[src/rtl/div_issue_ctrl_pkg.sv]
// div_issue_ctrl_pkg: shared types and constants for the divider issue controller.
//   - issue FSM state encoding (IDLE/BUSY/RESP)
//   - operand width, the signed-overflow dividend and the all-ones pattern
//   - result-select encodings (quotient / remainder)
package div_issue_ctrl_pkg;

    localparam int XLEN = 32;

    typedef enum logic [1:0] {
        ST_IDLE = 2'd0,
        ST_BUSY = 2'd1,
        ST_RESP = 2'd2
    } div_state_t;

    localparam logic [XLEN-1:0] DIV_OVF_DIVIDEND = 32'h8000_0000;
    localparam logic [XLEN-1:0] ALL_ONES         = '1;

    localparam logic RES_SEL_QUOT = 1'b0;
    localparam logic RES_SEL_REM  = 1'b1;

endpackage

[src/rtl/div_issue_ctrl_if.sv]
// div_issue_ctrl_if: request/response link between the EX-stage issue
// controller and the iterative divider.
//   ex_is_div_inst  request level (divider starts on its rising edge)
//   ex_div_sign     1 = signed operation
//   ex_div_res_sel  0 = quotient, 1 = remainder
//   dividend/divisor held operands
//   div_done        divider completion strobe
//   div_res         divider result, valid with div_done
// Modports: master = issue controller, slave = divider.
interface div_issue_ctrl_if #(
    parameter int XLEN = div_issue_ctrl_pkg::XLEN
);
    logic            ex_is_div_inst;
    logic            ex_div_sign;
    logic            ex_div_res_sel;
    logic [XLEN-1:0] dividend;
    logic [XLEN-1:0] divisor;
    logic            div_done;
    logic [XLEN-1:0] div_res;

    modport master (
        output ex_is_div_inst, ex_div_sign, ex_div_res_sel, dividend, divisor,
        input  div_done, div_res
    );

    modport slave (
        input  ex_is_div_inst, ex_div_sign, ex_div_res_sel, dividend, divisor,
        output div_done, div_res
    );
endinterface

[src/rtl/div_issue_ctrl_special.sv]
// div_special_case: combinational detection of the operand pairs the
// controller answers without the divider.
//   rs1, rs2  dividend / divisor
//   sign      1 = signed
//   res_sel   0 = quotient, 1 = remainder
//   hit       operands are divide-by-zero or signed overflow
//   res       architectural result for the hit case
module div_special_case
    import div_issue_ctrl_pkg::*;
(
    input  logic [XLEN-1:0] rs1,
    input  logic [XLEN-1:0] rs2,
    input  logic            sign,
    input  logic            res_sel,
    output logic            hit,
    output logic [XLEN-1:0] res
);
    logic div_zero;
    logic ovf;

    assign div_zero = (rs2 == '0);
    // Only the signed most-negative / -1 pair overflows.
    assign ovf      = sign && (rs1 == DIV_OVF_DIVIDEND) && (rs2 == ALL_ONES);

    always_comb begin
        hit = div_zero || ovf;
        res = '0;
        if (div_zero)
            res = (res_sel == RES_SEL_REM) ? rs1 : ALL_ONES;
        else if (ovf)
            res = (res_sel == RES_SEL_REM) ? '0 : DIV_OVF_DIVIDEND;
    end
endmodule

[src/rtl/div_issue_ctrl.sv]
// div_issue_ctrl: EX-stage initiator for the iterative divider.
// Accepts DIV/DIVU/REM/REMU from ID/EX, latches operands, drives the divider
// request, stalls the pipeline until completion and emits a one-cycle
// writeback. Divide-by-zero and signed overflow resolve locally.
// Ports:
//   clk, rst          clock, synchronous active-high reset
//   id_ex_*           incoming instruction and operands
//   flush             kills the in-flight op
//   div               divider link (master side)
//   stall             freeze IF/ID/EX
//   wb_valid/rd/data  writeback strobe, index and value
//   div_timeout       one-cycle pulse when the divider never answered
// Optional macro DIV_RES_REUSE_EN: remember the last divider result and
// answer an identical op without re-issuing it.
module div_issue_ctrl #(
    parameter int XLEN           = div_issue_ctrl_pkg::XLEN,
    parameter int TIMEOUT_CYCLES = 64,
    parameter int RD_W           = 5
) (
    input  logic            clk,
    input  logic            rst,
    input  logic            id_ex_valid,
    input  logic            id_ex_is_div,
    input  logic            id_ex_div_sign,
    input  logic            id_ex_div_res_sel,
    input  logic [XLEN-1:0] id_ex_rs1,
    input  logic [XLEN-1:0] id_ex_rs2,
    input  logic [RD_W-1:0] id_ex_rd,
    input  logic            flush,
    div_issue_ctrl_if.master div,
    output logic            stall,
    output logic            wb_valid,
    output logic [RD_W-1:0] wb_rd,
    output logic [XLEN-1:0] wb_data,
    output logic            div_timeout
);
    import div_issue_ctrl_pkg::*;

    localparam int CNT_W = $clog2(TIMEOUT_CYCLES);

    div_state_t      state_q, state_d;
    logic [CNT_W-1:0] cnt_q, cnt_d;
    logic [XLEN-1:0] rs1_q, rs1_d, rs2_q, rs2_d, res_q, res_d;
    logic [RD_W-1:0] rd_q, rd_d, wb_rd_q, wb_rd_d;
    logic            sign_q, sign_d, sel_q, sel_d, tmo_q, tmo_d;
    logic            accept, sc_hit;
    logic [XLEN-1:0] sc_res;

    div_special_case u_special (
        .rs1     (id_ex_rs1),
        .rs2     (id_ex_rs2),
        .sign    (id_ex_div_sign),
        .res_sel (id_ex_div_res_sel),
        .hit     (sc_hit),
        .res     (sc_res)
    );

`ifdef DIV_RES_REUSE_EN
    logic            tag_vld_q, tag_vld_d;
    logic [XLEN-1:0] tag_rs1_q, tag_rs1_d, tag_rs2_q, tag_rs2_d, tag_res_q, tag_res_d;
    logic            tag_sign_q, tag_sign_d, tag_sel_q, tag_sel_d;
    logic            reuse_hit;

    assign reuse_hit = tag_vld_q && (tag_rs1_q == id_ex_rs1) && (tag_rs2_q == id_ex_rs2)
                    && (tag_sign_q == id_ex_div_sign) && (tag_sel_q == id_ex_div_res_sel);
`endif

    assign accept = id_ex_valid && id_ex_is_div && !flush;

    always_comb begin
        state_d  = state_q;
        cnt_d    = cnt_q;
        rs1_d    = rs1_q;
        rs2_d    = rs2_q;
        rd_d     = rd_q;
        sign_d   = sign_q;
        sel_d    = sel_q;
        res_d    = res_q;
        wb_rd_d  = wb_rd_q;
        tmo_d    = 1'b0;
        stall    = 1'b0;
        wb_valid = 1'b0;
`ifdef DIV_RES_REUSE_EN
        tag_vld_d  = flush ? 1'b0 : tag_vld_q;
        tag_rs1_d  = tag_rs1_q;
        tag_rs2_d  = tag_rs2_q;
        tag_sign_d = tag_sign_q;
        tag_sel_d  = tag_sel_q;
        tag_res_d  = tag_res_q;
`endif
        unique case (state_q)
            ST_IDLE: begin
                if (accept) begin
                    stall  = 1'b1;
                    rs1_d  = id_ex_rs1;
                    rs2_d  = id_ex_rs2;
                    rd_d   = id_ex_rd;
                    sign_d = id_ex_div_sign;
                    sel_d  = id_ex_div_res_sel;
                    if (sc_hit) begin
                        res_d   = sc_res;
                        wb_rd_d = id_ex_rd;
                        state_d = ST_RESP;
                    end
`ifdef DIV_RES_REUSE_EN
                    else if (reuse_hit) begin
                        res_d   = tag_res_q;
                        wb_rd_d = id_ex_rd;
                        state_d = ST_RESP;
                    end
`endif
                    else begin
                        cnt_d   = '0;
                        state_d = ST_BUSY;
                    end
                end
            end
            ST_BUSY: begin
                stall = 1'b1;
                cnt_d = cnt_q + 1'b1;
                // flush beats a coincident div_done
                if (flush) begin
                    state_d = ST_IDLE;
                end else if (div.div_done) begin
                    res_d   = div.div_res;
                    wb_rd_d = rd_q;
                    state_d = ST_RESP;
`ifdef DIV_RES_REUSE_EN
                    tag_vld_d  = 1'b1;
                    tag_rs1_d  = rs1_q;
                    tag_rs2_d  = rs2_q;
                    tag_sign_d = sign_q;
                    tag_sel_d  = sel_q;
                    tag_res_d  = div.div_res;
`endif
                end else if (cnt_q == CNT_W'(TIMEOUT_CYCLES - 1)) begin
                    tmo_d   = 1'b1;
                    state_d = ST_IDLE;
`ifdef DIV_RES_REUSE_EN
                    tag_vld_d = 1'b0;
`endif
                end
            end
            ST_RESP: begin
                // Always return to IDLE: the request stays low through RESP
                // and the following accept cycle, giving the divider a clean
                // rising edge for the next op.
                wb_valid = !flush;
                state_d  = ST_IDLE;
            end
            default: state_d = ST_IDLE;
        endcase
    end

    always_ff @(posedge clk) begin
        if (rst) begin
            state_q <= ST_IDLE;
            cnt_q   <= '0;
            rs1_q   <= '0;
            rs2_q   <= '0;
            rd_q    <= '0;
            sign_q  <= 1'b0;
            sel_q   <= 1'b0;
            res_q   <= '0;
            wb_rd_q <= '0;
            tmo_q   <= 1'b0;
`ifdef DIV_RES_REUSE_EN
            tag_vld_q  <= 1'b0;
            tag_rs1_q  <= '0;
            tag_rs2_q  <= '0;
            tag_sign_q <= 1'b0;
            tag_sel_q  <= 1'b0;
            tag_res_q  <= '0;
`endif
        end else begin
            state_q <= state_d;
            cnt_q   <= cnt_d;
            rs1_q   <= rs1_d;
            rs2_q   <= rs2_d;
            rd_q    <= rd_d;
            sign_q  <= sign_d;
            sel_q   <= sel_d;
            res_q   <= res_d;
            wb_rd_q <= wb_rd_d;
            tmo_q   <= tmo_d;
`ifdef DIV_RES_REUSE_EN
            tag_vld_q  <= tag_vld_d;
            tag_rs1_q  <= tag_rs1_d;
            tag_rs2_q  <= tag_rs2_d;
            tag_sign_q <= tag_sign_d;
            tag_sel_q  <= tag_sel_d;
            tag_res_q  <= tag_res_d;
`endif
        end
    end

    assign div.ex_is_div_inst = (state_q == ST_BUSY);
    assign div.ex_div_sign    = sign_q;
    assign div.ex_div_res_sel = sel_q;
    assign div.dividend       = rs1_q;
    assign div.divisor        = rs2_q;
    assign wb_rd              = wb_rd_q;
    assign wb_data            = res_q;
    assign div_timeout        = tmo_q;
endmodule

[src/flat_wrapper.sv]
// flat-port wrapper written by rule: the top's interface ports become plain ports
module div_issue_ctrl_flat import div_issue_ctrl_pkg::*;
#(
    parameter int XLEN           = div_issue_ctrl_pkg::XLEN,
    parameter int TIMEOUT_CYCLES = 64,
    parameter int RD_W           = 5
)
  (clk, rst, id_ex_valid, id_ex_is_div, id_ex_div_sign, id_ex_div_res_sel, id_ex_rs1, id_ex_rs2, id_ex_rd, flush, stall, wb_valid, wb_rd, wb_data, div_timeout, div_ex_is_div_inst, div_ex_div_sign, div_ex_div_res_sel, div_dividend, div_divisor, div_div_done, div_div_res);
  div_issue_ctrl_if #(.XLEN(XLEN)) div_i ();
  input  logic clk;
  input  logic rst;
  input  logic id_ex_valid;
  input  logic id_ex_is_div;
  input  logic id_ex_div_sign;
  input  logic id_ex_div_res_sel;
  input  logic [XLEN-1:0] id_ex_rs1;
  input  logic [XLEN-1:0] id_ex_rs2;
  input  logic [RD_W-1:0] id_ex_rd;
  input  logic flush;
  output logic stall;
  output logic wb_valid;
  output logic [RD_W-1:0] wb_rd;
  output logic [XLEN-1:0] wb_data;
  output logic div_timeout;
  output wire logic [$bits(div_i.ex_is_div_inst)-1:0] div_ex_is_div_inst;
  output wire logic [$bits(div_i.ex_div_sign)-1:0] div_ex_div_sign;
  output wire logic [$bits(div_i.ex_div_res_sel)-1:0] div_ex_div_res_sel;
  output wire logic [$bits(div_i.dividend)-1:0] div_dividend;
  output wire logic [$bits(div_i.divisor)-1:0] div_divisor;
  input wire logic [$bits(div_i.div_done)-1:0] div_div_done;
  input wire logic [$bits(div_i.div_res)-1:0] div_div_res;
  assign div_ex_is_div_inst = div_i.ex_is_div_inst;
  assign div_ex_div_sign = div_i.ex_div_sign;
  assign div_ex_div_res_sel = div_i.ex_div_res_sel;
  assign div_dividend = div_i.dividend;
  assign div_divisor = div_i.divisor;
  assign div_i.div_done = div_div_done;
  assign div_i.div_res = div_div_res;
  div_issue_ctrl #(.XLEN(XLEN), .TIMEOUT_CYCLES(TIMEOUT_CYCLES), .RD_W(RD_W)) u_core (.clk(clk), .rst(rst), .id_ex_valid(id_ex_valid), .id_ex_is_div(id_ex_is_div), .id_ex_div_sign(id_ex_div_sign), .id_ex_div_res_sel(id_ex_div_res_sel), .id_ex_rs1(id_ex_rs1), .id_ex_rs2(id_ex_rs2), .id_ex_rd(id_ex_rd), .flush(flush), .div(div_i), .stall(stall), .wb_valid(wb_valid), .wb_rd(wb_rd), .wb_data(wb_data), .div_timeout(div_timeout));
endmodule
[config.mk]
export PLATFORM = ihp-sg13g2
export DESIGN_NAME = div_issue_ctrl_flat
export DESIGN_NICKNAME = d
export VERILOG_FILES = /design/src/rtl/div_issue_ctrl_pkg.sv /design/src/rtl/div_issue_ctrl_if.sv /design/src/rtl/div_issue_ctrl_special.sv /design/src/rtl/div_issue_ctrl.sv /design/src/flat_wrapper.sv
export SDC_FILE = /design/constraint.sdc
export NUM_CORES = 1
export LEC_CHECK = 0
export BUFFER_PORTS_ARGS = -buffer_cell sg13g2_buf_1
export CAP_MARGIN = 20
export CORE_MARGIN = 17
export CORE_UTILIZATION = 52
export DETAILED_ROUTE_END_ITERATION = 7
export GPL_ROUTABILITY_DRIVEN = 0
export PLACE_DENSITY = 0.82
export SETUP_SLACK_MARGIN = 0.1
export SLEW_MARGIN = 20
export SYNTH_ARGS = -nofsm -noshare
export SYNTH_HDL_FRONTEND = slang
export SYNTH_SLANG_ARGS = --single-unit
[constraint.sdc]
create_clock -name clk -period 1.85 [get_ports clk]
set_clock_uncertainty 0.15 [all_clocks]
set_input_delay 0.37 -clock clk [delete_from_list [all_inputs] [get_ports clk]]
set_output_delay 0.37 -clock clk [all_outputs]
set_load 0.01 [all_outputs]
==> impl_metrics.xml, run 1 <==
<?xml version="1.0" encoding="UTF-8"?>
<metrics>
  <group name="status">
    <metric name="outcome" unit="">finished with violations</metric>
    <metric name="failed_checks" unit="">max-fanout violations</metric>
  </group>
  <group name="timing">
    <metric name="final_critical_path_setup_slack" unit="ps">216</metric>
    <metric name="clock.fmax" unit="MHz">612</metric>
    <metric name="fanout_violations" unit="">1</metric>
    <metric name="timing.final.setup_violations" unit="">0</metric>
    <metric name="rsz0062_at_grt" unit="">false</metric>
    <metric name="min_period" unit="ps">1630</metric>
    <metric name="finalCritPeriodShare" unit="">0.883</metric>
    <metric name="setup_tns" unit="ps">0</metric>
    <metric name="relSlewSlack" unit="">0.878</metric>
    <metric name="hold_violation_total_from_the_final_report" unit="">0</metric>
    <metric name="report.final.slew_viol_count" unit="">0</metric>
    <metric name="timing_worst_slew_pin_value" unit="ps">306</metric>
  </group>
  <group name="synthesis">
    <metric name="post-synth-top-count-cell" unit="">nand2_1</metric>
    <metric name="synth-seq-area-share" unit="">0.521</metric>
    <metric name="syn-instance-count" unit="">682</metric>
    <metric name="syn_avg_cell_area" unit="um^2">16.1</metric>
    <metric name="synth_xor_xnor_area_share" unit="">0.00132</metric>
    <metric name="postSynth.topFlopCell" unit="">dfrbpq_1</metric>
    <metric name="synth.ff_latch_count" unit="">117</metric>
    <metric name="synth_top_cells_by_area" unit="">dfrbpq_1, nand2_1, a21oi_1</metric>
    <metric name="share_of_synthesized_area_spent_on_multiplexers" unit="">0</metric>
    <metric name="synth_comb_area_leader" unit="">simple AND/OR/NAND/NOR gates</metric>
    <metric name="ys_top_cells_by_count" unit="">nand2_1, dfrbpq_1, a21oi_1</metric>
    <metric name="cell_accounting_for_the_most_synthesized_area" unit="">dfrbpq_1</metric>
    <metric name="fraction_of_the_mapped_netlist_area_in_compound_gates" unit="">0.127</metric>
    <metric name="syn-cell-area" unit="um^2">11000</metric>
    <metric name="ys.warnings.count" unit="">1</metric>
    <metric name="synth.top_cell.area_share" unit="">0.521</metric>
    <metric name="yosys.area_share.simple" unit="">0.283</metric>
    <metric name="ys_types" unit="">31</metric>
  </group>
  <group name="routing">
    <metric name="totalWireLength" unit="um">30700</metric>
    <metric name="post-route-drc-count" unit="">0</metric>
    <metric name="drtIter0Drc" unit="">379</metric>
    <metric name="routed-wl-metal4" unit="um">1160</metric>
    <metric name="wl_per_cell" unit="um">26.5</metric>
    <metric name="antenna_violating_nets_post_route" unit="">0</metric>
    <metric name="wl_metal3" unit="um">13800</metric>
    <metric name="metal2Wirelength" unit="um">15700</metric>
    <metric name="routed_via_count" unit="">6561</metric>
    <metric name="drt_first_pass_iters" unit="">4</metric>
    <metric name="vias_per_cell" unit="">5.68</metric>
  </group>
  <group name="cts">
    <metric name="clk-insertion-delay-late" unit="ps">360</metric>
    <metric name="cts-hold-fix-buffers" unit="">0</metric>
    <metric name="cts_buffers" unit="">49</metric>
    <metric name="clk_path_buf_depth" unit="">3</metric>
    <metric name="cts.reportedPaths.clkPinSlew" unit="ps">20</metric>
    <metric name="tritoncts_num_sinks" unit="">117</metric>
    <metric name="clock_tree.htree_level_count" unit="">5</metric>
    <metric name="clockRootBuffer" unit="">buf_8</metric>
    <metric name="cts_tree" unit="">built</metric>
  </group>
  <group name="worst_setup_path">
    <metric name="worstSetupStartpointType" unit="">flop</metric>
    <metric name="critical_path_required" unit="ps">1330</metric>
    <metric name="data_arrival_time_of_the_critical_path" unit="ps">1110</metric>
    <metric name="worstRegToRegCells" unit="">7</metric>
    <metric name="critical_path.endpoint_type" unit="">output port</metric>
    <metric name="crit_fanout" unit="">6</metric>
    <metric name="setup_slack_reg_to_reg" unit="ps">280</metric>
    <metric name="critical_path_class" unit="">flop to output port</metric>
  </group>
  <group name="power_and_ir_drop">
    <metric name="comb_power_share" unit="">0.056</metric>
    <metric name="vdd_drop_max" unit="mV">18.0</metric>
    <metric name="power_density_normalized_to_cell_area" unit="nW/um^2">478</metric>
    <metric name="switching_share" unit="">0.173</metric>
    <metric name="power.static_leakage" unit="nW">389</metric>
    <metric name="power_frac_seq" unit="">0.469</metric>
    <metric name="switching_power" unit="W">0.00131</metric>
    <metric name="p_int" unit="W">0.00626</metric>
    <metric name="pwr-share-clk" unit="">0.475</metric>
  </group>
  <group name="final_layout">
    <metric name="layout_cells_excl_fill" unit="">1156</metric>
    <metric name="final_util" unit="">0.781</metric>
    <metric name="area_growth" unit="%">43.8</metric>
    <metric name="layout-drive-gt1-share" unit="">0.0891</metric>
    <metric name="diodes" unit="">0</metric>
    <metric name="layout.nets" unit="">1256</metric>
  </group>
  <group name="floorplanning">
    <metric name="die-width" unit="um">179</metric>
    <metric name="io_pins" unit="">216</metric>
    <metric name="num_tap_cells" unit="">0</metric>
    <metric name="floorplan.rows" unit="">37</metric>
    <metric name="fp.dieArea" unit="um^2">32200</metric>
    <metric name="die_height" unit="um">179</metric>
    <metric name="design.core.area" unit="um^2">20300</metric>
    <metric name="start_util" unit="">0.543</metric>
  </group>
  <group name="global_routing">
    <metric name="grt_pass1_vias" unit="">6784</metric>
    <metric name="grt_first_pass_wirelength" unit="um">46400</metric>
    <metric name="grt_overflow_total" unit="">0</metric>
    <metric name="globalRouteTotalUtil" unit="">0.127</metric>
    <metric name="grt_antenna_before_repair" unit="">0</metric>
    <metric name="grt_max_degree" unit="">17</metric>
  </group>
  <group name="placed_design">
    <metric name="io_buf_count" unit="">215</metric>
    <metric name="hpwlAfterDp" unit="um">24400</metric>
    <metric name="place_inst" unit="">1094</metric>
    <metric name="placement.setup.worst_slack" unit="ps">-182</metric>
  </group>
  <group name="hold_path">
    <metric name="hp-class" unit="">primary input to flop</metric>
    <metric name="hold_depth" unit="">3</metric>
  </group>
  <group name="job">
    <metric name="maxCapViolations" unit="">0</metric>
  </group>
</metrics>
-- worst max-delay path: stages, from the launching register on --
cell      delay, ps
dfrbpq_1        200
inv_1            60
nand2_1         120
inv_2           100
buf_1           150
buf_1           130
-- routing by layer --
metal   vias to the layer above  part of all wire  GRT usage
Metal5                        -                 0          0
Metal4                        0             0.038    0.00463
Metal3                      196              0.45      0.203
Metal2                     3012              0.51      0.311
Metal1                     3353                 -          -
-- final cells by class --
| cell class | count | area [um^2] |
|---|---|---|
| Clock buffer | 49 | 1500 |
| Clock inverter | 11 | 59.9 |
| Fill cell | 861 | 4450 |
| Inverter | 11 | 61.7 |
| Multi-Input combinational cell | 486 | 4540 |
| Sequential cell | 117 | 5730 |
| Tie cell | 117 | 849 |
| Timing Repair Buffer | 365 | 3080 |
-- state kept, by name (all words and copies together), names as in the netlist --
signal,count
u_core.div.dividend,32
u_core.div.divisor,32
u_core.wb_data,32
u_core.cnt_q,6
u_core.rd_q,5
u_core.wb_rd,5
u_core.state_q,2
u_core.div.ex_div_res_sel,1
u_core.div.ex_div_sign,1
u_core.div_timeout,1
-- worst paths after layout --
kind / from / to
worst min register to register: u_core.div.divisor[8] / u_core.div.divisor[8]
worst max-delay path: u_core.state_q[1] / div_ex_is_div_inst
worst min-delay path: id_ex_rs2[20] / u_core.div.divisor[20]
worst max register to register: u_core.state_q[0] / u_core.wb_data[7]
-- kinds of logic (layout without fill, tap and decap cells) --
logic type                after synthesis  count (layout)
and+or+nand+nor                       355             355
AOI/OAI and AO/OA                     130             130
DFF                                   117             117
buffers and inverters                  78             436
other                                   1             117
xor gates and xnor gates                1               1
-- power by group through the flow --
stage	clock network, W	logic [W]	registers [W]
after floorplan	0	0.000181	0.00358
after global placement	0	0.000398	0.00357
after detailed placement	0	0.000402	0.00357
after CTS	0.00360	0.000407	0.00355
after global routing	0.00375	0.000466	0.00355
final	0.00359	0.000422	0.00355
-- through the flow --
step	hold slack [ps]	power [W]	instance area [um^2]
2_1_floorplan	116	0.00376	11800
3_3_place_gp	130	0.00397	14200
3_5_place_dp	138	0.00397	14200
4_1_cts	19.3	0.00756	15700
5_1_grt	29.0	0.00776	15800
6_report	51.1	0.00756	15800
-- cell usage in the layout, fill, tap and decap left out, drive strengths merged, types with 22 or more instances in the layout --
| cell type | Yosys | final |
|---|---|---|
| nor3 | 77 | 77 |
| nor2b | 35 | 35 |
| a221oi | 40 | 40 |
| nor4 | 47 | 47 |
| buf | 67 | 414 |
| dfrbpq | 117 | 117 |
| tiehi | 1 | 117 |
| inv | 11 | 22 |
| nand2 | 148 | 148 |
| a21oi | 84 | 84 |
-- timing repair --
action / in CTS / in global routing
resized for setup: 0 / 9
setup buffers: 0 / 2
hold endpoints to repair: 0 / 0
setup endpoints to repair: 0 / 23
Power figures use the tool's default switching activity.
==> run 2: changes to the inputs <==
Settings changed: ABC_AREA from default to 1, CORE_UTILIZATION 52 to 53, PLACE_DENSITY 0.82 to 0.83.
==> run 2 against run 1 <==
  * The flow still finishes with violations (max-fanout violations)
  * Cell count up 6.1%
  * Core utilization decreased by 4.1 points
  * Sequential share of layout area rose by 0.88 points
  * Critical path depth shrank 1
  * Register-to-register slack better by 30 ps
  * Total power up 1.6%
  * Die area up 0.33%
  * First-iteration DRC count down 2.1%
  * Routed wire length down 10%
  * Synthesized cell count is 16% higher
  * Critical path type unchanged
==> impl_metrics.xml, run 2 <==
<?xml version="1.0" encoding="UTF-8"?>
<metrics>
  <group name="worst_setup_path">
    <metric name="setup_slack_reg_to_reg" unit="ps">310</metric>
    <metric name="critical_path_required" unit="ps">1330</metric>
    <metric name="critical_path_class" unit="">flop to output port</metric>
    <metric name="worstRegToRegCells" unit="">11</metric>
    <metric name="crit_fanout" unit="">4</metric>
    <metric name="r2r-end" unit="">u_core.wb_data[8]</metric>
    <metric name="critical_path.cell_chain" unit="">nor2_1 -&gt; nor2b_1 -&gt; nor2_1 -&gt; buf_1</metric>
    <metric name="slowest_delay" unit="ps">190</metric>
    <metric name="critPathSlowestCell" unit="">dfrbpq_1</metric>
    <metric name="critical_register_to_register_path_startpoint" unit="">u_core.state_q[1]</metric>
    <metric name="critical_path.endpoint_type" unit="">output port</metric>
    <metric name="cp_dominant_cell_by_count" unit="">nor2_1</metric>
    <metric name="worstSetupStartpointType" unit="">flop</metric>
    <metric name="data_arrival_time_of_the_critical_path" unit="ps">1050</metric>
  </group>
  <group name="cts">
    <metric name="cts.reportedPaths.clkPinSlew" unit="ps">20</metric>
    <metric name="cts_buffers" unit="">49</metric>
    <metric name="clk_path_buf_depth" unit="">3</metric>
    <metric name="clk-insertion-delay-late" unit="ps">360</metric>
    <metric name="tritoncts_num_sinks" unit="">117</metric>
    <metric name="post-cts-setup-buffer-count" unit="">0</metric>
    <metric name="clockRootBuffer" unit="">buf_8</metric>
    <metric name="cts_tree" unit="">built</metric>
    <metric name="clock_tree.htree_level_count" unit="">5</metric>
  </group>
  <group name="synthesis">
    <metric name="cell_accounting_for_the_most_synthesized_area" unit="">dfrbpq_1</metric>
    <metric name="ys.warnings.count" unit="">1</metric>
    <metric name="synth_xor_xnor_area_share" unit="">0</metric>
    <metric name="postSynth.topFlopCell" unit="">dfrbpq_1</metric>
    <metric name="share_of_synthesized_area_spent_on_multiplexers" unit="">0</metric>
    <metric name="syn_avg_cell_area" unit="um^2">14.2</metric>
    <metric name="synth_comb_area_leader" unit="">simple AND/OR/NAND/NOR gates</metric>
    <metric name="syn-instance-count" unit="">794</metric>
    <metric name="syn-cell-area" unit="um^2">11300</metric>
    <metric name="ys_types" unit="">23</metric>
    <metric name="synth.top_cell.area_share" unit="">0.509</metric>
    <metric name="post-synth-top-count-cell" unit="">o21ai_1</metric>
    <metric name="yosys.area_share.simple" unit="">0.225</metric>
    <metric name="fraction_of_the_mapped_netlist_area_in_compound_gates" unit="">0.176</metric>
    <metric name="ys_top_cells_by_count" unit="">o21ai_1, dfrbpq_1, nand2_1, nor2_1, inv_1</metric>
    <metric name="synth-seq-area-share" unit="">0.509</metric>
    <metric name="synth.ff_latch_count" unit="">117</metric>
    <metric name="synth_top_cells_by_area" unit="">dfrbpq_1, o21ai_1, nand2_1</metric>
  </group>
  <group name="job">
    <metric name="maxCapViolations" unit="">0</metric>
  </group>
  <group name="routing">
    <metric name="wl_per_cell" unit="um">22.5</metric>
    <metric name="routed_via_count" unit="">6323</metric>
    <metric name="totalWireLength" unit="um">27600</metric>
    <metric name="drt_first_pass_iters" unit="">4</metric>
    <metric name="vias_per_cell" unit="">5.15</metric>
    <metric name="post-route-drc-count" unit="">0</metric>
    <metric name="drtIter0Drc" unit="">371</metric>
    <metric name="antenna_violating_nets_post_route" unit="">0</metric>
  </group>
  <group name="power_and_ir_drop">
    <metric name="vdd_drop_max" unit="mV">7.07</metric>
    <metric name="power_density_normalized_to_cell_area" unit="nW/um^2">497</metric>
    <metric name="totalPowerFinal" unit="W">0.00768</metric>
    <metric name="power.static_leakage" unit="nW">436</metric>
  </group>
  <group name="final_layout">
    <metric name="diodes" unit="">0</metric>
    <metric name="layout-drive-gt1-share" unit="">0.0782</metric>
    <metric name="layout.nets" unit="">1327</metric>
    <metric name="area_growth" unit="%">37.2</metric>
    <metric name="final_cell_mix" unit="">buf_1, o21ai_1, dfrbpq_1, tiehi</metric>
    <metric name="most_frequent_standard_cell_in_the_layout_excluding_fill_and_tap_cells" unit="">buf_1</metric>
  </group>
  <group name="timing">
    <metric name="hold_violation_total_from_the_final_report" unit="">0</metric>
    <metric name="rsz0062_at_grt" unit="">false</metric>
    <metric name="timing_worst_slew_pin_value" unit="ps">264</metric>
    <metric name="relSlewSlack" unit="">0.895</metric>
    <metric name="fanout_violations" unit="">1</metric>
    <metric name="finalCritPeriodShare" unit="">0.848</metric>
    <metric name="min_period" unit="ps">1570</metric>
    <metric name="setup_tns" unit="ps">0</metric>
    <metric name="report.final.slew_viol_count" unit="">0</metric>
    <metric name="clock.fmax" unit="MHz">637</metric>
    <metric name="timing.final.setup_violations" unit="">0</metric>
  </group>
  <group name="placed_design">
    <metric name="io_buf_count" unit="">215</metric>
    <metric name="hpwlAfterDp" unit="um">22000</metric>
  </group>
  <group name="hold_path">
    <metric name="hp-start" unit="">id_ex_div_sign</metric>
    <metric name="hold_depth" unit="">3</metric>
    <metric name="hp-class" unit="">primary input to flop</metric>
    <metric name="min_to" unit="">u_core.div.ex_div_sign</metric>
  </group>
  <group name="global_routing">
    <metric name="grt_max_degree" unit="">17</metric>
    <metric name="grt_antenna_before_repair" unit="">0</metric>
    <metric name="grt_pass1_vias" unit="">6308</metric>
    <metric name="grt_first_pass_wirelength" unit="um">41300</metric>
    <metric name="grt_overflow_total" unit="">0</metric>
    <metric name="globalRouteTotalUtil" unit="">0.113</metric>
  </group>
  <group name="floorplanning">
    <metric name="design.core.area" unit="um^2">20900</metric>
    <metric name="num_tap_cells" unit="">0</metric>
    <metric name="die-width" unit="um">180</metric>
    <metric name="die_height" unit="um">180</metric>
    <metric name="start_util" unit="">0.539</metric>
    <metric name="fp.dieArea" unit="um^2">32300</metric>
    <metric name="io_pins" unit="">216</metric>
    <metric name="floorplan.rows" unit="">38</metric>
  </group>
  <group name="status">
    <metric name="outcome" unit="">finished with violations</metric>
    <metric name="failed_checks" unit="">max-fanout violations</metric>
  </group>
</metrics>
run 2: cell types whose count changed after synthesis, sizes merged, moves of 11 or more:
cell	delta
nor3	-73
nor2	+120
inv	+79
o21ai	+130
nor2b	-33
nand2	-25
nand2b	+32
buf	-15
nor4	-47
a221oi	-40
nand4	-11
run 2: worst max-delay path by stage:
stage	cells after the start	endpoint	slack (ps)	startpoint
after CTS	4	stall	260	u_core.state_q[1]
after global placement	14	u_core.wb_data[9]	20	id_ex_rs1[29]
final	4	stall	280	u_core.state_q[1]
after detailed placement	14	u_core.wb_data[17]	-10	id_ex_rs1[29]
after floorplan	14	u_core.wb_data[31]	330	id_ex_rs2[22]
after global routing	4	stall	160	u_core.state_q[1]
run 2: kinds of logic (layout without fill, tap and decap cells):
logic type / after synthesis / count (layout)
AOI/OAI and AO/OA: 219 / 219
buffers and inverters: 142 / 459
DFF: 117 / 117
other: 1 / 117
and+or+nand+nor: 315 / 315
run 2: what timing repair did:
item	in CTS	in global routing
hold buffers	0	0
hold endpoints to repair	0	0
resized for setup	0	1
setup endpoints to repair	0	1
run 2: layout make-up:
cell class                      count  area (um^2)
Clock inverter                     11         59.9
Inverter                           90          495
Clock buffer                       49         1500
Fill cell                        1002         5440
Timing Repair Buffer              309         2290
Tie cell                          117          849
Multi-Input combinational cell    534         4520
Sequential cell                   117         5730
run 2: metal layers:
| layer | wire length (um) | up-vias | global-route usage | share of wire |
|---|---|---|---|---|
| Metal3 | 12200 | 181 | 0.176 | 0.44 |
| Metal2 | 14400 | 2779 | 0.286 | 0.52 |
| Metal4 | 1010 | 0 | 0.00154 | 0.037 |
| Metal5 | 0 | - | 0 | 0 |
| Metal1 | - | 3363 | - | - |
run 2: through the flow:
stage	utilization	std cells	hold WS (ps)	setup slack, ps	cell area, um^2
floorplan	-	910	119	332	12100
global placement	0.665	1167	122	15.8	13900
detailed placement	0.665	1167	126	-10.3	13900
CTS	0.740	1227	63.1	259	15400
global route	0.740	1227	47.8	157	15500
finish	0.740	1227	76.8	281	15500
run 2: critical path: cells and delay by family, from the launching register on:
family	cells	cell delay [ps]
buf+inv	1	90
simple gates	3	410
flops	1	190
run 2: power by group:
group	internal [W]	switching (W)	total [W]
Sequential	0.00356	0.0000309	0.00359
Combinational	0.000166	0.000322	0.000488
Clock	0.00257	0.00103	0.00360
==> run 3: changes to the inputs <==
Settings changed: CORE_UTILIZATION 53 to 47, PLACE_DENSITY 0.83 to 0.78.
Clock period 1.85 ns to 1.4 ns, I/O delays scaled along.
==> run 3 against run 2 <==
  * The flow still finishes with violations (max-fanout violations)
  * Total power grew 34%
  * Hold slack lost 53 ps
  * Combinational power increased by 69%
  * Register-to-register slack got worse by 210 ps
  * Flip-flop and latch count did not move
  * Die area increased by 10%
  * Sequential power grew 32%
  * Worst setup slack worse by 210 ps
  * First-iteration DRC count is 1.3% lower
  * Final area is 11% higher
  * Sequential share of layout area fell by 3.8 points
  * Critical path type unchanged
  * Largest cell class unchanged
  * Largest power group is now registers
  * Highest routed layer is now Metal5
==> impl_metrics.xml, run 3 (synthesized netlist as in run 2, its figures left out) <==
<?xml version="1.0" encoding="UTF-8"?>
<metrics>
  <group name="timing">
    <metric name="clock.fmax" unit="MHz">751</metric>
    <metric name="rsz0062_at_grt" unit="">true</metric>
    <metric name="timing.final.setup_violations" unit="">0</metric>
    <metric name="setup_tns" unit="ps">0</metric>
    <metric name="min_period" unit="ps">1330</metric>
    <metric name="hold_violation_total_from_the_final_report" unit="">0</metric>
    <metric name="hold-worst-slack" unit="ps">24.2</metric>
    <metric name="relSlewSlack" unit="">0.929</metric>
    <metric name="finalCritPeriodShare" unit="">0.951</metric>
    <metric name="report.final.slew_viol_count" unit="">0</metric>
    <metric name="final_critical_path_setup_slack" unit="ps">68.4</metric>
    <metric name="fanout_violations" unit="">1</metric>
    <metric name="timing_worst_slew_pin_value" unit="ps">177</metric>
  </group>
  <group name="power_and_ir_drop">
    <metric name="power_density_normalized_to_cell_area" unit="nW/um^2">599</metric>
    <metric name="power.static_leakage" unit="nW">506</metric>
    <metric name="switching_share" unit="">0.180</metric>
    <metric name="vdd_drop_max" unit="mV">20.6</metric>
    <metric name="switching_power" unit="W">0.00185</metric>
    <metric name="comb_power_share" unit="">0.080</metric>
    <metric name="totalPowerFinal" unit="W">0.0103</metric>
    <metric name="power_frac_seq" unit="">0.460</metric>
    <metric name="p_int" unit="W">0.00846</metric>
    <metric name="pwr-share-clk" unit="">0.460</metric>
  </group>
  <group name="placed_design">
    <metric name="io_buf_count" unit="">215</metric>
    <metric name="hpwlAfterDp" unit="um">23200</metric>
    <metric name="placement.setup.worst_slack" unit="ps">-268</metric>
  </group>
  <group name="worst_setup_path">
    <metric name="critical_path.endpoint_type" unit="">output port</metric>
    <metric name="crit_start" unit="">u_core.state_q[0]</metric>
    <metric name="setup_slack_reg_to_reg" unit="ps">100</metric>
    <metric name="critical_path_class" unit="">flop to output port</metric>
    <metric name="crit_fanout" unit="">3</metric>
    <metric name="worstRegToRegCells" unit="">11</metric>
    <metric name="data_arrival_time_of_the_critical_path" unit="ps">900</metric>
    <metric name="critical_path_required" unit="ps">970</metric>
    <metric name="worstSetupStartpointType" unit="">flop</metric>
    <metric name="critical_register_to_register_path_startpoint" unit="">u_core.state_q[1]</metric>
  </group>
  <group name="final_layout">
    <metric name="area_growth" unit="%">52.8</metric>
    <metric name="fillerInstances" unit="">1085</metric>
    <metric name="layout.nets" unit="">1427</metric>
    <metric name="final_util" unit="">0.739</metric>
    <metric name="layout-drive-gt1-share" unit="">0.161</metric>
    <metric name="final_cell_mix" unit="">buf_1, o21ai_1, tiehi</metric>
    <metric name="most_frequent_standard_cell_in_the_layout_excluding_fill_and_tap_cells" unit="">buf_1</metric>
    <metric name="diodes" unit="">0</metric>
  </group>
  <group name="global_routing">
    <metric name="grt_max_degree" unit="">17</metric>
    <metric name="grt_antenna_before_repair" unit="">0</metric>
    <metric name="grt_pass1_vias" unit="">6767</metric>
    <metric name="globalRouteTotalUtil" unit="">0.109</metric>
    <metric name="grt_overflow_total" unit="">0</metric>
    <metric name="grt_first_pass_wirelength" unit="um">44300</metric>
  </group>
  <group name="routing">
    <metric name="drt_first_pass_iters" unit="">5</metric>
    <metric name="routed_via_count" unit="">6515</metric>
    <metric name="routed-wl-metal4" unit="um">900</metric>
    <metric name="vias_per_cell" unit="">4.91</metric>
    <metric name="post-route-drc-count" unit="">0</metric>
    <metric name="totalWireLength" unit="um">29600</metric>
    <metric name="wl_metal3" unit="um">12600</metric>
    <metric name="wl_per_cell" unit="um">22.3</metric>
    <metric name="drtIter0Drc" unit="">366</metric>
    <metric name="antenna_violating_nets_post_route" unit="">0</metric>
    <metric name="metal2Wirelength" unit="um">16000</metric>
  </group>
  <group name="hold_path">
    <metric name="hold_depth" unit="">3</metric>
    <metric name="hp-start" unit="">id_ex_div_res_sel</metric>
    <metric name="hp-class" unit="">primary input to flop</metric>
  </group>
  <group name="floorplanning">
    <metric name="io_pins" unit="">216</metric>
    <metric name="die_height" unit="um">189</metric>
    <metric name="fp.dieArea" unit="um^2">35700</metric>
    <metric name="floorplan.rows" unit="">40</metric>
    <metric name="design.core.area" unit="um^2">23300</metric>
    <metric name="die-width" unit="um">189</metric>
    <metric name="start_util" unit="">0.484</metric>
    <metric name="num_tap_cells" unit="">0</metric>
  </group>
  <group name="status">
    <metric name="failed_checks" unit="">max-fanout violations</metric>
    <metric name="outcome" unit="">finished with violations</metric>
  </group>
  <group name="cts">
    <metric name="tritoncts_num_sinks" unit="">117</metric>
    <metric name="cts_buffers" unit="">49</metric>
    <metric name="cts.reportedPaths.clkPinSlew" unit="ps">20</metric>
    <metric name="clk_path_buf_depth" unit="">3</metric>
    <metric name="clock_tree.htree_level_count" unit="">5</metric>
    <metric name="clockRootBuffer" unit="">buf_8</metric>
    <metric name="clk-insertion-delay-late" unit="ps">370</metric>
    <metric name="cts_tree" unit="">built</metric>
  </group>
  <group name="job">
    <metric name="maxCapViolations" unit="">0</metric>
  </group>
</metrics>
## run 3: path summary, 6_finish.rpt
path	to
max	stall
min	u_core.div.ex_div_res_sel
max reg2reg	u_core.wb_data[8]
min reg2reg	u_core.div.dividend[13]
## run 3: timing repair
action | CTS | global route
setup buffers | 9 | 6
pin swaps | 1 | 20
setup endpoints to repair | 36 | 84
resized for setup | 19 | 87
hold buffers | 7 | 0
hold endpoints to repair | 7 | 0
## run 3: final cells by class
class / instances / area (um^2) / share of cell area
clock buffer: 49 / 1500 / 0.0874
timing repair buffer: 409 / 3820 / 0.222
inverter: 90 / 510 / 0.0296
sequential: 117 / 5740 / 0.333
clock inverter: 11 / 59.9 / 0.00348
multi-input combinational: 534 / 4740 / 0.275
tie: 117 / 849 / 0.0493
## run 3: power groups by stage
stage / combinational, W / sequential, W / clock, W
5_1_grt: 0.000919 / 0.00475 / 0.00497
6_report: 0.000827 / 0.00475 / 0.00474
3_5_place_dp: 0.000714 / 0.00478 / 0
2_1_floorplan: 0.000329 / 0.00479 / 0
4_1_cts: 0.000763 / 0.00475 / 0.00477
3_3_place_gp: 0.000701 / 0.00478 / 0
## run 3: per-layer routing
layer   vias to the layer above  track usage  part of all wire
Metal5                        -            0           0.00074
Metal4                        2      0.00237             0.030
Metal3                      147        0.168              0.43
Metal2                     2800        0.277              0.54
Metal1                     3566            -                 -
## run 3: critical path, cell delays in order (launching register included)
cell,delay (ps)
dfrbpq_2,200
nor2_2,70
nor2b_2,130
nor2_2,50
buf_2,90
## run 3: stage by stage
step | area, um^2 | std cells
after detailed placement | 14800 | 1245
final | 17200 | 1327
after global placement | 14800 | 1245
after global routing | 17200 | 1327
after CTS | 16600 | 1321
after floorplan | 12200 | 910
